$ cat src/rtl/store_commit_buffer_if.sv
// rtl/store_commit_buffer_if.sv - commit and data-memory write bus of the store commit buffer
interface store_commit_buffer_if;
  // commit side (reorder buffer -> buffer)
  logic        commitValid;
  logic [31:0] commitAddr;
  logic [31:0] commitData;
  logic [2:0]  commitType;
  logic        full;
  // data-memory write side (buffer -> memory)
  logic        memReq;
  logic [31:0] memAddr;
  logic [31:0] memData;
  logic [3:0]  memByteEn;
  logic        memAck;

  // environment view: drives commits and acknowledges writes
  modport master (
    output commitValid, commitAddr, commitData, commitType, memAck,
    input  full, memReq, memAddr, memData, memByteEn
  );

  // buffer view
  modport slave (
    input  commitValid, commitAddr, commitData, commitType, memAck,
    output full, memReq, memAddr, memData, memByteEn
  );
endinterface

$ cat src/rtl/store_commit_buffer.sv
// rtl/store_commit_buffer.sv - in-order committed-store FIFO draining to data memory
module store_commit_buffer #(
  parameter int DEPTH = 4,
  parameter int PTR_W = 2
) (
  input  logic                 clk,
  input  logic                 rst_n,
  store_commit_buffer_if.slave bus,
  input  logic [31:0]          loadCheckAddr,
  output logic                 loadConflict,
  output logic                 empty,
  output logic                 errOverflow,
  output logic                 errMisalign
);

  typedef enum logic {IDLE, REQ} state_t;

  localparam logic [PTR_W:0] DEPTH_C = (PTR_W+1)'(DEPTH);

  state_t           state_q;
  logic [29:0]      addr_q [DEPTH];
  logic [31:0]      data_q [DEPTH];
  logic [3:0]       be_q   [DEPTH];
  logic [PTR_W-1:0] head_q;
  logic [PTR_W-1:0] tail_q;
  logic [PTR_W:0]   count_q;
  logic [PTR_W:0]   count_nxt;

  logic [1:0]  lane;
  logic        fmt_ok;
  logic [3:0]  fmt_be;
  logic [31:0] fmt_data;
  logic        enq;
  logic        pop;
  logic        unused_lca;

  assign lane       = bus.commitAddr[1:0];
  // the low byte-offset bits of a load never matter for a word-granular check
  assign unused_lca = ^loadCheckAddr[1:0];

  // Lane formatting of the incoming store and legality of its type/alignment
  always_comb begin
    fmt_ok   = 1'b0;
    fmt_be   = 4'b0000;
    fmt_data = bus.commitData;
    case (bus.commitType)
      3'b000: begin
        fmt_ok   = 1'b1;
        fmt_be   = 4'b0001 << lane;
        fmt_data = {4{bus.commitData[7:0]}};
      end
      3'b001: begin
        fmt_ok   = ~lane[0];
        fmt_be   = 4'b0011 << {lane[1], 1'b0};
        fmt_data = {2{bus.commitData[15:0]}};
      end
      3'b010: begin
        fmt_ok = (lane == 2'b00);
        fmt_be = 4'b1111;
      end
      default: ;
    endcase
  end

  // Enqueue is judged against the registered full flag, so a same-cycle pop never rescues a commit
  assign enq       = bus.commitValid && !bus.full && fmt_ok;
  assign pop       = (state_q == REQ) && bus.memAck;
  assign count_nxt = count_q + (PTR_W+1)'(enq) - (PTR_W+1)'(pop);

  // Entry storage; only occupancy is reset, payload contents are don't-care until written
  always_ff @(posedge clk) begin
    if (enq) begin
      addr_q[tail_q] <= bus.commitAddr[31:2];
      data_q[tail_q] <= fmt_data;
      be_q[tail_q]   <= fmt_be;
    end
  end

  // Pointers, occupancy flags, sticky errors and the drain state machine
  always_ff @(posedge clk) begin
    if (!rst_n) begin
      head_q        <= '0;
      tail_q        <= '0;
      count_q       <= '0;
      state_q       <= IDLE;
      bus.memReq    <= 1'b0;
      bus.memAddr   <= '0;
      bus.memData   <= '0;
      bus.memByteEn <= '0;
      bus.full      <= 1'b0;
      empty         <= 1'b1;
      errOverflow   <= 1'b0;
      errMisalign   <= 1'b0;
    end else begin
      if (enq) tail_q <= tail_q + PTR_W'(1);
      if (pop) head_q <= head_q + PTR_W'(1);
      count_q  <= count_nxt;
      bus.full <= (count_nxt == DEPTH_C);
      empty    <= (count_nxt == '0);

      if (bus.commitValid && bus.full)  errOverflow <= 1'b1;
      else if (bus.commitValid && !fmt_ok) errMisalign <= 1'b1;

      case (state_q)
        IDLE: begin
          // count_q excludes this cycle's enqueue, so a fresh entry waits one cycle
          if (count_q != '0) begin
            bus.memAddr   <= {addr_q[head_q], 2'b00};
            bus.memData   <= data_q[head_q];
            bus.memByteEn <= be_q[head_q];
            bus.memReq    <= 1'b1;
            state_q       <= REQ;
          end
        end
        REQ: begin
          // returning to IDLE on ack leaves a one-cycle bubble between writes
          if (bus.memAck) begin
            bus.memReq <= 1'b0;
            state_q    <= IDLE;
          end
        end
        default: state_q <= IDLE;
      endcase
    end
  end

  // Word-address match against every occupied slot, including the one being written out
  always_comb begin
    loadConflict = 1'b0;
    for (int i = 0; i < DEPTH; i++) begin
      if (({1'b0, PTR_W'(i) - head_q} < count_q) && (addr_q[i] == loadCheckAddr[31:2]))
        loadConflict = 1'b1;
    end
  end

endmodule

$ cat src/flat_wrapper.sv
// flat-port wrapper written by rule: the top's interface ports become plain ports
module store_commit_buffer_flat 
#(
  parameter int DEPTH = 4,
  parameter int PTR_W = 2
)
  (clk, rst_n, loadCheckAddr, loadConflict, empty, errOverflow, errMisalign, bus_commitValid, bus_commitAddr, bus_commitData, bus_commitType, bus_memAck, bus_full, bus_memReq, bus_memAddr, bus_memData, bus_memByteEn);
  store_commit_buffer_if bus_i ();
  input  logic clk;
  input  logic rst_n;
  input  logic [31:0] loadCheckAddr;
  output logic loadConflict;
  output logic empty;
  output logic errOverflow;
  output logic errMisalign;
  input wire logic [$bits(bus_i.commitValid)-1:0] bus_commitValid;
  input wire logic [$bits(bus_i.commitAddr)-1:0] bus_commitAddr;
  input wire logic [$bits(bus_i.commitData)-1:0] bus_commitData;
  input wire logic [$bits(bus_i.commitType)-1:0] bus_commitType;
  input wire logic [$bits(bus_i.memAck)-1:0] bus_memAck;
  output wire logic [$bits(bus_i.full)-1:0] bus_full;
  output wire logic [$bits(bus_i.memReq)-1:0] bus_memReq;
  output wire logic [$bits(bus_i.memAddr)-1:0] bus_memAddr;
  output wire logic [$bits(bus_i.memData)-1:0] bus_memData;
  output wire logic [$bits(bus_i.memByteEn)-1:0] bus_memByteEn;
  assign bus_i.commitValid = bus_commitValid;
  assign bus_i.commitAddr = bus_commitAddr;
  assign bus_i.commitData = bus_commitData;
  assign bus_i.commitType = bus_commitType;
  assign bus_i.memAck = bus_memAck;
  assign bus_full = bus_i.full;
  assign bus_memReq = bus_i.memReq;
  assign bus_memAddr = bus_i.memAddr;
  assign bus_memData = bus_i.memData;
  assign bus_memByteEn = bus_i.memByteEn;
  store_commit_buffer #(.DEPTH(DEPTH), .PTR_W(PTR_W)) u_core (.clk(clk), .rst_n(rst_n), .bus(bus_i), .loadCheckAddr(loadCheckAddr), .loadConflict(loadConflict), .empty(empty), .errOverflow(errOverflow), .errMisalign(errMisalign));
endmodule
$ cat config.mk
export PLATFORM = asap7
export DESIGN_NAME = store_commit_buffer_flat
export DESIGN_NICKNAME = d
export VERILOG_FILES = /design/src/rtl/store_commit_buffer_if.sv /design/src/rtl/store_commit_buffer.sv /design/src/flat_wrapper.sv
export SDC_FILE = /design/constraint.sdc
export NUM_CORES = 1
export LEC_CHECK = 0
export BUFFER_PORTS_ARGS = -buffer_cell BUFx4_ASAP7_75t_R
export CAP_MARGIN = 0
export CORE_UTILIZATION = 65
export CORNER = WC
export CTS_CLUSTER_DIAMETER = 50
export CTS_CLUSTER_SIZE = 10
export DETAILED_ROUTE_END_ITERATION = 6
export PLACE_DENSITY = 0.88
export SETUP_SLACK_MARGIN = 2.0
export SYNTH_ARGS = -nofsm -noshare
export SYNTH_HDL_FRONTEND = slang
export SYNTH_SLANG_ARGS = --single-unit
$ cat constraint.sdc
# times in ps, capacitances in fF
create_clock -name clk -period 1000 [get_ports clk]
set_input_delay 50 -clock clk [delete_from_list [all_inputs] [get_ports clk]]
set_output_delay 50 -clock clk [all_outputs]
set_load 2 [all_outputs]
==> After elaboration in Yosys (flattened, before gate mapping) <==
Memory sizes are Yosys's and may differ from the RTL's. A register that Yosys moved wholly into a read port is not among the register bits.
Index checks and enable logic that the tools add are counted.
{ "word_totals": {"inputBits": 103, "ff_bits": 13, "out_inout_bits": 74, "mem_bits_rw": 264, "wordCells": 74, "memories": 3} }
{ "memory_table": {"columns": ["name", "depth", "word_bits", "read_ports", "rd_clocked_by_memory_dff", "wr", "line", "text"], "rows": [
  ["u_core.data_q", 4, 32, 1, 1, 1, "store_commit_buffer.sv:22", "logic [31:0] data_q [DEPTH];"],
  ["u_core.addr_q", 4, 30, 5, 1, 1, "store_commit_buffer.sv:21", "logic [29:0] addr_q [DEPTH];"],
  ["u_core.be_q", 4, 4, 1, 1, 1, "store_commit_buffer.sv:23", "logic [3:0] be_q [DEPTH];"]
]} }
{ "classes": {"bitwise_logic": 3, "n_eq_ne": 9, "mux": 15, "shifts": 2, "reduce_logical": 21, "n_lt_le_gt_ge": 4, "add_sub_neg": 8} }
{ "op_table": {"columns": ["cell", "count"], "rows": [
  ["== test 30 bit", 4],
  ["one-hot mux 32 bit (2 select lines)", 1],
  ["less-than comparator 2 x 3 -> 1 bit", 4],
  ["one-hot mux 4 bit (3 select lines)", 1],
  ["two-way mux 1 bit", 10],
  ["logical AND 1 bit", 9],
  ["logical NOT 3 bit", 2],
  ["AND reduction 2 bit", 3],
  ["logical NOT 1 bit", 5],
  ["adder 2 x 1 -> 2 bit (second input constant)", 2],
  ["one-hot mux 1 bit (2 select lines)", 2],
  ["left shift 1 x 2 -> 4 bit (first input constant)", 1],
  ["left shift 2 x 2 -> 4 bit (first input constant)", 1],
  ["subtractor 1 x 2 -> 2 bit (first input constant)", 2],
  ["subtractor 2 bit (first input constant)", 2],
  ["adder 3 x 1 -> 3 bit", 1],
  ["== test 3 x 1 -> 1 bit (second input constant)", 1],
  ["== test 3 x 2 -> 1 bit (second input constant)", 1],
  ["== test 3 bit (second input constant)", 1],
  ["inverter 1 bit", 3],
  ["one-hot mux 1 bit (3 select lines)", 1],
  ["nonzero test 3 bit", 1],
  ["subtractor 3 x 1 -> 3 bit", 1],
  ["logical NOT 2 bit", 1],
  ["2 further kinds", 2]
]} }

==> Longest topological paths before layout <==
Gate-level depths: netlist of run 1.
{ "logic_depth": {"word_depth": 7, "mapped_depth": 12} }

==> Worst setup path after synthesis of run 1 <==
OpenSTA, ideal clock, no wires.
{ "synth_timing": {"path_kind": "input to register", "from": "in bus_commitType[1]", "to": "reg u_core.empty", "stages": 12, "slack_ps": 500.1, "setup_time_ps": 28.4, "t_required_ps": 971.6, "arrival_time_ps": 471.5, "path_cell_list": "BUFx6f -> OA21x2 -> OA22x2 -> OR3x1 -> INVx1 -> AND2x2 -> FAx1 -> XNOR2x2 -> XNOR2x2 -> AND2x2 -> NOR2x1 -> OA21x2"} }
{ "synth_between": {"elab_chain_len": 6, "elab_cells_between_ends": 8} }
{ "synth_rtl": {"columns": ["element", "line", "text"], "rows": [
  ["start, declared", "flat_wrapper.sv:19", "input wire logic [$bits(bus_i.commitType)-1:0] bus_commitType;"],
  ["== test 3 x 2 -> 1 bit (tied with other cells)", "store_commit_buffer.sv:46", "case (bus.commitType)"],
  ["one-hot mux 1 bit (3 select lines) (*)", "store_commit_buffer.sv:46", null],
  ["logical AND 1 bit (*)", "store_commit_buffer.sv:66", "assign enq = bus.commitValid && !bus.full && fmt_ok;"],
  ["adder 3 x 1 -> 3 bit (*)", "store_commit_buffer.sv:68", "assign count_nxt = count_q + (PTR_W+1)'(enq) - (PTR_W+1)'(pop);"],
  ["subtractor 3 x 1 -> 3 bit (*)", "store_commit_buffer.sv:68", null],
  ["logical NOT 3 bit (*)", "store_commit_buffer.sv:99", "empty <= (count_nxt == '0);"],
  ["end signal, assigned", "store_commit_buffer.sv:99", null],
  ["end, declared", "store_commit_buffer.sv:11", "output logic empty,"]
]} }
Mark *: on every way between the ends. The rest lies on a longest branch, timed or not.
A chain may end at the register's enable or synchronous reset.

==> Worst setup path after layout of run 1 <==
{ "layout_timing": {"from": "reg u_core.head_q[1]", "to": "out loadConflict"} }
{ "layout_between": {"elab_chain_len": 7, "elab_cells_between_ends": 16} }
{ "layout_rtl": {"columns": ["element", "line", "text"], "rows": [
  ["start, declared", "store_commit_buffer.sv:24", "logic [PTR_W-1:0] head_q;"],
  ["start signal, assigned", "store_commit_buffer.sv:96", "if (pop) head_q <= head_q + PTR_W'(1);"],
  ["subtractor 1 x 2 -> 2 bit", "store_commit_buffer.sv:131", "if (({1'b0, PTR_W'(i) - head_q} < count_q) && (addr_q[i] == loadCheckAddr[31:2]))"],
  ["less-than comparator 2 x 3 -> 1 bit", "store_commit_buffer.sv:131", null],
  ["logical AND 1 bit", "store_commit_buffer.sv:131", null],
  ["two-way mux 1 bit (3 in series)", "store_commit_buffer.sv:131", null],
  ["two-way mux 1 bit (*)", "store_commit_buffer.sv:131", null],
  ["end, declared", "flat_wrapper.sv:12", "output logic loadConflict;"]
]} }
Marks and branches as above.

==> summary.md, run 1 <==
| Metric | Value |
|---|---|
| Fill count | `1827` |
| Fin util | `0.732` |
| Synth unique cells | `31` |
| Worst path cell trace | `INVx3, MAJx2, NAND2x1, AND5x1, OR4x1, BUFx4` |
| FP Rows | `72` |
| CTS H-tree lvls | `2` |
| Via count | `17900` |
| Critical path required time | `950 ps` |
| Normalized max-slew margin | `0.127` |
| Drt total wl | `5410 um` |
| Post-synth top area share | `0.396` |
| Hold Path Class | `in -> reg` |
| Total grt overflow | `0` |
| Top FF cell, synth | `DFFHQNx1` |
| Slowest CP cell | `DFFHQNx2` |
| Vias in the first global route | `16300` |
| Die area | `472 um2` |
| Share of layout cells above drive strength 1 | `0.421` |
| Post-synth ARST share | `0` |
| Status | `completed` |
| Routed length on M4 | `693 um` |
| Crit end category | `primary output` |
| Placer Congestion | `0.603` |
| # IOs | `177` |
| Area Overhead vs Synth | `10.7%` |
| CTS tree | `done` |
| Wire length on M2 | `1900 um` |
| CP arrival | `709 ps` |
| Synth warn | `1` |
| Post-Syn Area | `253 um2` |
| Sequential area share after synthesis | `0.396` |
| Drt drc | `0` |
| Tightest Pin Transition | `279 ps` |
| Core region area | `382 um2` |
| Post-synthesis register bit count | `343` |
| Clock-pin slew on the worst setup and hold paths | `24 ps` |
| Ranking of synthesized cells by area | `DFFHQNx1, NAND2x1, OA21x2, OA211x2, XOR2x2` |
| Max-Cap Viols | `0` |
| Wire length per cell | `2.30 um` |
| Leakage power | `3470 nW` |
| VDD IR-drop max | `1900 uV` |
| # diodes | `0` |
| Initial Utilization | `0.662` |
| Max frequency | `1320 MHz` |
| Cells after synthesis | `1994` |
| Iter 0 DRT Violations | `299` |
| Leading cell type by number of instances after synthesis | `NAND2x1` |
| Fin crit period | `759 ps` |
| Clk Latency, worst-skew pair | `153 ps` |
| CP Launch Type | `flop` |
| Final setup vio count | `0` |
| Synthesized area per cell | `0.127 um2` |
| Total CTS buffers | `40` |
| Clock skew | `16.3 ps` |
| CTS sink cnt | `343` |
| Final TNS setup | `0 ps` |
| Final Hold Fails | `0` |
| Total track usage | `0.135` |
| DR vias/cell | `7.60` |
| Final hold slack | `7.46 ps` |
| Critical Path Max Stage Delay | `188 ps` |
| Antenna-violating nets left | `0` |
| Final Cycle Share | `0.759` |
| Max Slew Vio Count | `0` |
| First-pass GRT wire length | `8310 um` |
| Final WS setup | `241 ps` |
| Crit-path max FO | `42` |
| Layout Nets | `2304` |
| Die X | `21.7 um` |
| Die height | `21.7 um` |
| IO Port Bufs | `172` |
| RSZ-0062 raised after global routing | `no` |
| Root Buffer | `BUFx4` |
| Dpl ws | `393 ps` |
| Setup Crit Path Kind | `reg -> out` |
| Drt first pass iters | `4` |
| Dominant cell type by area after synthesis | `DFFHQNx1` |
| Most instantiated cells after synthesis | `NAND2x1, DFFHQNx1, OA21x2, INVx1, OA211x2` |
| Max Root-Sink Buffers | `3` |
| Routed wl M3 | `2650 um` |
| Largest net degree at the start of global routing | `89` |
| Hpwl dp | `3570 um` |
| Cell Pwr Density | `4570 nW/um2` |
## where the power goes
| group | switching (mW) | internal (mW) | leakage (nW) |
|---|---|---|---|
| sequential | 0.0801 | 0.480 | 1100 |
| clock | 0.108 | 0.109 | 138 |
| combinational | 0.212 | 0.286 | 2240 |
## metrics by stage
| step | power, mW | cells | cell area [um2] |
|---|---|---|---|
| detailed placement | 1.06 | 2185 | 264 |
| global placement | 1.05 | 2185 | 264 |
| finish | 1.28 | 2353 | 280 |
| CTS | 1.27 | 2333 | 278 |
| global route | 1.32 | 2353 | 280 |
| floorplan | 0.955 | 1995 | 253 |
## final timing paths
path / to / startpoint / slack (ps) / cells after the start
worst min-delay path: u_core.addr_q[0][29] / bus_commitAddr[31] / 7 / 4
worst max register to register: u_core.bus.memAddr[13] / u_core.head_q[1] / 372 / 5
worst min register to register: u_core.bus.memReq / u_core.bus.memReq / 90 / 1
worst max-delay path: loadConflict / u_core.head_q[1] / 241 / 6
## final cells by class
cell class | instances | area [um2] | area share
Clock buffer | 48 | 7.32 | 0.0262
Clock inverter | 3 | 0.262 | 0.000938
Inverter | 217 | 9.52 | 0.0340
Multi-Input combinational cell | 1289 | 130 | 0.466
Sequential cell | 343 | 100 | 0.358
Tap cell | 144 | 4.20 | 0.0150
Tie cell | 2 | 0.0875 | 0.000313
Timing Repair Buffer | 307 | 27.9 | 0.0996
## logic make-up (layout without fill, tap and decap cells)
family	after synthesis	count (layout)	share of synthesized area
flops	343	343	0.396
xor+xnor	107	107	0.0679
fa+ha+maj	2	2	0.00133
buf+inv	361	575	0.0883
simple gates	709	709	0.249
other cells	1	2	0.000173
compound gates	471	471	0.198
## per-layer routing
metal,up-vias,global-route usage,share of wire
M5,0,0.0306,0.031
M1,6898,-,-
M6,0,0,0
M4,163,0.0334,0.13
M3,1281,0.274,0.49
M7,-,0,0
M2,9549,0.317,0.35
## registers in the layout, summed over array words and instances, names as in the netlist
| signal | flops |
|---|---|
| u_core.addr_q | 120 |
| u_core.be_q | 16 |
| u_core.bus.full | 1 |
| u_core.bus.memAddr | 30 |
| u_core.bus.memByteEn | 4 |
| u_core.bus.memData | 32 |
| u_core.bus.memReq | 1 |
| u_core.count_q | 3 |
| u_core.data_q | 128 |
| u_core.empty | 1 |
| u_core.errMisalign | 1 |
| u_core.errOverflow | 1 |
| u_core.head_q | 2 |
| u_core.state_q | 1 |
| u_core.tail_q | 2 |
## cell usage in the layout (no fill, tap or decap), types with 6 or more instances in the layout
| master | synthesis | layout |
|---|---|---|
| AND2x2 | 31 | 31 |
| AND3x1 | 78 | 78 |
| AND4x1 | 23 | 23 |
| AO21x1 | 38 | 37 |
| BUFx2 | 87 | 129 |
| BUFx3 | 45 | 6 |
| BUFx4 | 0 | 177 |
| BUFx8 | 0 | 36 |
| DFFHQNx1 | 343 | 341 |
| INVx1 | 217 | 216 |
| NAND2x1 | 478 | 478 |
| NOR2x1 | 7 | 7 |
| OA211x2 | 140 | 140 |
| OA21x2 | 279 | 279 |
| OR3x1 | 68 | 68 |
| OR4x1 | 8 | 8 |
| OR5x1 | 6 | 6 |
| XNOR2x2 | 34 | 34 |
| XOR2x2 | 73 | 73 |
## worst max-delay path, delay by kind of cell, from the launching register on
family                   cells  cell delay, ps
adder cells (fa/ha/maj)      1              70
buffers and inverters        2             181
flip-flops                   1             188
AND/OR/NAND/NOR              3             122
## repair_timing
action | 4_1_cts | 5_1_grt
endpoints found under the hold margin | 259 | 70
hold buffers | 97 | 20
gates resized for setup | 0 | 0
setup buffers | 0 | 0
Power figures use the tool's default switching activity.
==> run 2: changes to the inputs <==
Settings changed: ABC_AREA from default to 1, CORE_UTILIZATION 65 to 54, PLACE_DENSITY 0.88 to 0.78.
Clock period 1000 ps to 620 ps, I/O delays scaled along.
==> summary.md, run 2 <==
| Metric | Value |
|---|---|
| Normalized max-slew margin | `0.144 (+0.0170)` |
| RSZ-0062 raised after global routing | `no` |
| Leading cell type by number of instances after synthesis | `AO21x1` |
| Crit-path max FO | `36 (-14%)` |
| Design Area, Final | `288 um2 (+2.9%)` |
| DR vias/cell | `7.70 (+1.2%)` |
| Fin crit period | `594 ps` |
| Area Overhead vs Synth | `16.4%` |
| Worst path depth | `10 (+4)` |
| Final Cycle Share | `0.958` |
| Antenna-violating nets left | `0 (unchanged)` |
| Biggest register | `u_core.data_q` |
| Setup Crit Path Kind | `reg -> out` |
| Post-synthesis register bit count | `343 (unchanged)` |
| Synthesized area per cell | `0.127 um2 (+0.10%)` |
| Placed Instances | `2174 (-0.50%)` |
| Clock-pin slew on the worst setup and hold paths | `17 ps (-7 ps)` |
| First-pass GRT wire length | `9120 um (+9.6%)` |
| Sequential area share after synthesis | `0.404 (+0.00872)` |
| Die X | `23.4 um (+7.7%)` |
| Total grt overflow | `0 (unchanged)` |
| Root Buffer | `BUFx8` |
| R2r startpoint | `u_core.bus.full` |
| Share of layout cells above drive strength 1 | `0.286 (-0.134)` |
| VDD IR-drop max | `4180 uV (+120%)` |
| Placed cell areas | `262 um2 (-0.54%)` |
| Largest net degree at the start of global routing | `72 (-19%)` |
| Cells after synthesis | `1949 (-2.3%)` |
| WP buf/inv | `2 (unchanged)` |
| Routed length on M4 | `721 um (+4.0%)` |
| Top Registers | `u_core.data_q x128, u_core.addr_q x120, u_core.bus.memData x32` |
| CTS tree | `done` |
| Worst path cell trace | `BUFx16f, NOR2x1, OAI21x1, NAND2x1, NOR2x1, NAND2x1, NOR2x1, AOI21x1, NAND2x1, BUFx4` |
| Final TNS setup | `0 ps (unchanged)` |
| Hpwl dp | `3910 um (+9.4%)` |
| Synth warn | `1 (unchanged)` |
| Final setup vio count | `0 (unchanged)` |
| Post-synth top area share | `0.404 (+0.00872)` |
| Total CTS buffers | `40 (unchanged)` |
| Initial Utilization | `0.551 (-0.111)` |
| Leakage power | `3550 nW (+2.1%)` |
| Dpl ws | `57.7 ps (-335 ps)` |
| Max Root-Sink Buffers | `3 (unchanged)` |
| Routed wl M3 | `2960 um (+12%)` |
| Wire length on M2 | `2160 um (+14%)` |
| Worst R2R End | `u_core.addr_q[2][21]` |
| CP arrival | `563 ps (-147 ps)` |
| Critical Path Max Stage Delay | `120 ps (-68 ps)` |
| Max-Cap Viols | `0 (unchanged)` |
| IO Port Bufs | `172 (unchanged)` |
| Max frequency | `1680 MHz` |
| Power, Total | `2.44 mW (+91%)` |
| CTS H-tree lvls | `2 (unchanged)` |
| Commonest non-fill, non-tap cell in the layout | `AO21x1` |
| Clk Latency, worst-skew pair | `136 ps (-17 ps)` |
| Most frequent cells in the layout | `AO21x1, DFFHQNx1, NOR2x1` |
| # diodes | `0 (unchanged)` |
| Hold Path Class | `in -> reg` |
| Die area | `548 um2 (+16%)` |
| Die height | `23.4 um (+7.7%)` |
| Synth unique cells | `35 (+13%)` |
| CP Launch Type | `flop` |
| Post-Syn Area | `247 um2 (-2.2%)` |
| Post-synth ARST share | `0 (unchanged)` |
| Hold Startpoint | `bus_commitAddr[2]` |
| Non-Filler Instances | `2384 (+1.3%)` |
| Drt drc | `0 (unchanged)` |
| Wire length per cell | `2.53 um (+10%)` |
| Max Slew Vio Count | `0 (unchanged)` |
| Max FFs per register | `128 (unchanged)` |
| # IOs | `177 (unchanged)` |
| Top FF cell, synth | `DFFHQNx1` |
| Dominant cell type by area after synthesis | `DFFHQNx1` |
| Final WS setup | `26.1 ps (-214 ps)` |
| Reg2reg setup slack | `71 ps (-301 ps)` |
| Drt first pass iters | `4 (unchanged)` |
| Critical path's top delay family | `simple AND/OR/NAND/NOR gates` |
| Final Hold Fails | `0 (unchanged)` |
| CTS sink cnt | `343 (unchanged)` |
| Worst r2r path cells | `8 (+3)` |
| Clock skew | `14.3 ps (-1.98 ps)` |
| Worst Hold Depth | `4 (unchanged)` |
| Core region area | `449 um2 (+18%)` |
| Iter 0 DRT Violations | `417 (+39%)` |
| Placer Congestion | `0.583 (-3.3%)` |
| Ranking of synthesized cells by area | `DFFHQNx1, AO21x1, NOR2x1, AO221x1, XNOR2x2` |
| Hold path endpoint | `u_core.addr_q[2][0]` |
| Crit end category | `primary output` |
| Layout Nets | `2314 (+0.43%)` |
| Vias in the first global route | `16800 (+3.0%)` |
| Slowest CP cell | `DFFHQNx3` |
| Critical path required time | `589 ps (-361 ps)` |
| Tightest Pin Transition | `274 ps (-5.45 ps)` |
| Via count | `18400 (+2.6%)` |
| Status | `completed` |
| FP Rows | `78 (+8.3%)` |
| Total track usage | `0.129 (-0.00578)` |
| Cell Pwr Density | `8490 nW/um2 (+86%)` |
| Most instantiated cells after synthesis | `AO21x1, DFFHQNx1, NOR2x1, INVx1, BUFx2` |
| Drt total wl | `6030 um (+12%)` |
==> run 2: worst max path at each step <==
| stage | start | endpoint | slack, ps |
|---|---|---|---|
| 2_1_floorplan | bus_commitType[2] | u_core.bus.full | 200 |
| 3_3_place_gp | bus_commitType[2] | u_core.addr_q[2][21] | 64 |
| 3_5_place_dp | bus_commitType[2] | u_core.addr_q[2][14] | 58 |
| 4_1_cts | u_core.head_q[1] | loadConflict | 9 |
| 5_1_grt | u_core.head_q[1] | loadConflict | 6 |
| 6_report | u_core.head_q[1] | loadConflict | 26 |
==> run 2: cells by family after synthesis <==
logic type	after synthesis	synth area share
AO/OA/AOI/OAI	702	0.282
AND/OR/NAND/NOR	494	0.179
flip-flops	343	0.404
buffers and inverters	321	0.0775
XOR/XNOR	87	0.0564
adder cells (fa/ha/maj)	1	0.000825
other	1	0.000177
==> run 2: report_power, final <==
group | internal [mW] | switching [mW]
registers | 0.818 | 0.133
logic | 0.517 | 0.408
clock network | 0.350 | 0.217
==> run 2: worst reg2reg max path, stage by stage, from the launching register on <==
cell,delay (ps)
DFFHQNx1,99
NAND2x1,28
AOI21x1,60
NAND2x2,65
NOR2x2,106
BUFx3,84
NOR2x1,27
AO21x1,36
BUFx2,29
==> run 2: layer usage <==
metal,vias up,GRT usage,share of wire
M1,6988,-,-
M2,9945,0.302,0.36
M3,1243,0.268,0.49
M4,174,0.0275,0.12
M5,0,0.0287,0.031
M6,0,0,0
M7,-,0,0
==> run 2: stage by stage <==
| step | util | hold slack (ps) |
|---|---|---|
| 3_5_place_dp | 0.584 | 75.3 |
| 5_1_grt | 0.641 | 0.0421 |
| 2_1_floorplan | - | 34.9 |
| 6_report | 0.641 | 4.37 |
| 4_1_cts | 0.638 | 0.0277 |
| 3_3_place_gp | 0.584 | 74.1 |
==> run 2: layout make-up <==
class,count,area [um2]
Clock buffer,56,13.3
Clock inverter,4,1.08
Fill cell,2212,161
Inverter,181,8.11
Multi-Input combinational cell,1284,128
Sequential cell,343,100
Tap cell,156,4.55
Tie cell,2,0.0875
Timing Repair Buffer,358,32.5
==> run 2: what timing repair did <==
item | 4_1_cts | 5_1_grt
hold endpoints to repair | 246 | 30
hold buffers | 137 | 11
cloned | 0 | 1
setup buffers | 0 | 1
setup endpoints to repair | 1 | 1
gates resized for setup | 4 | 2
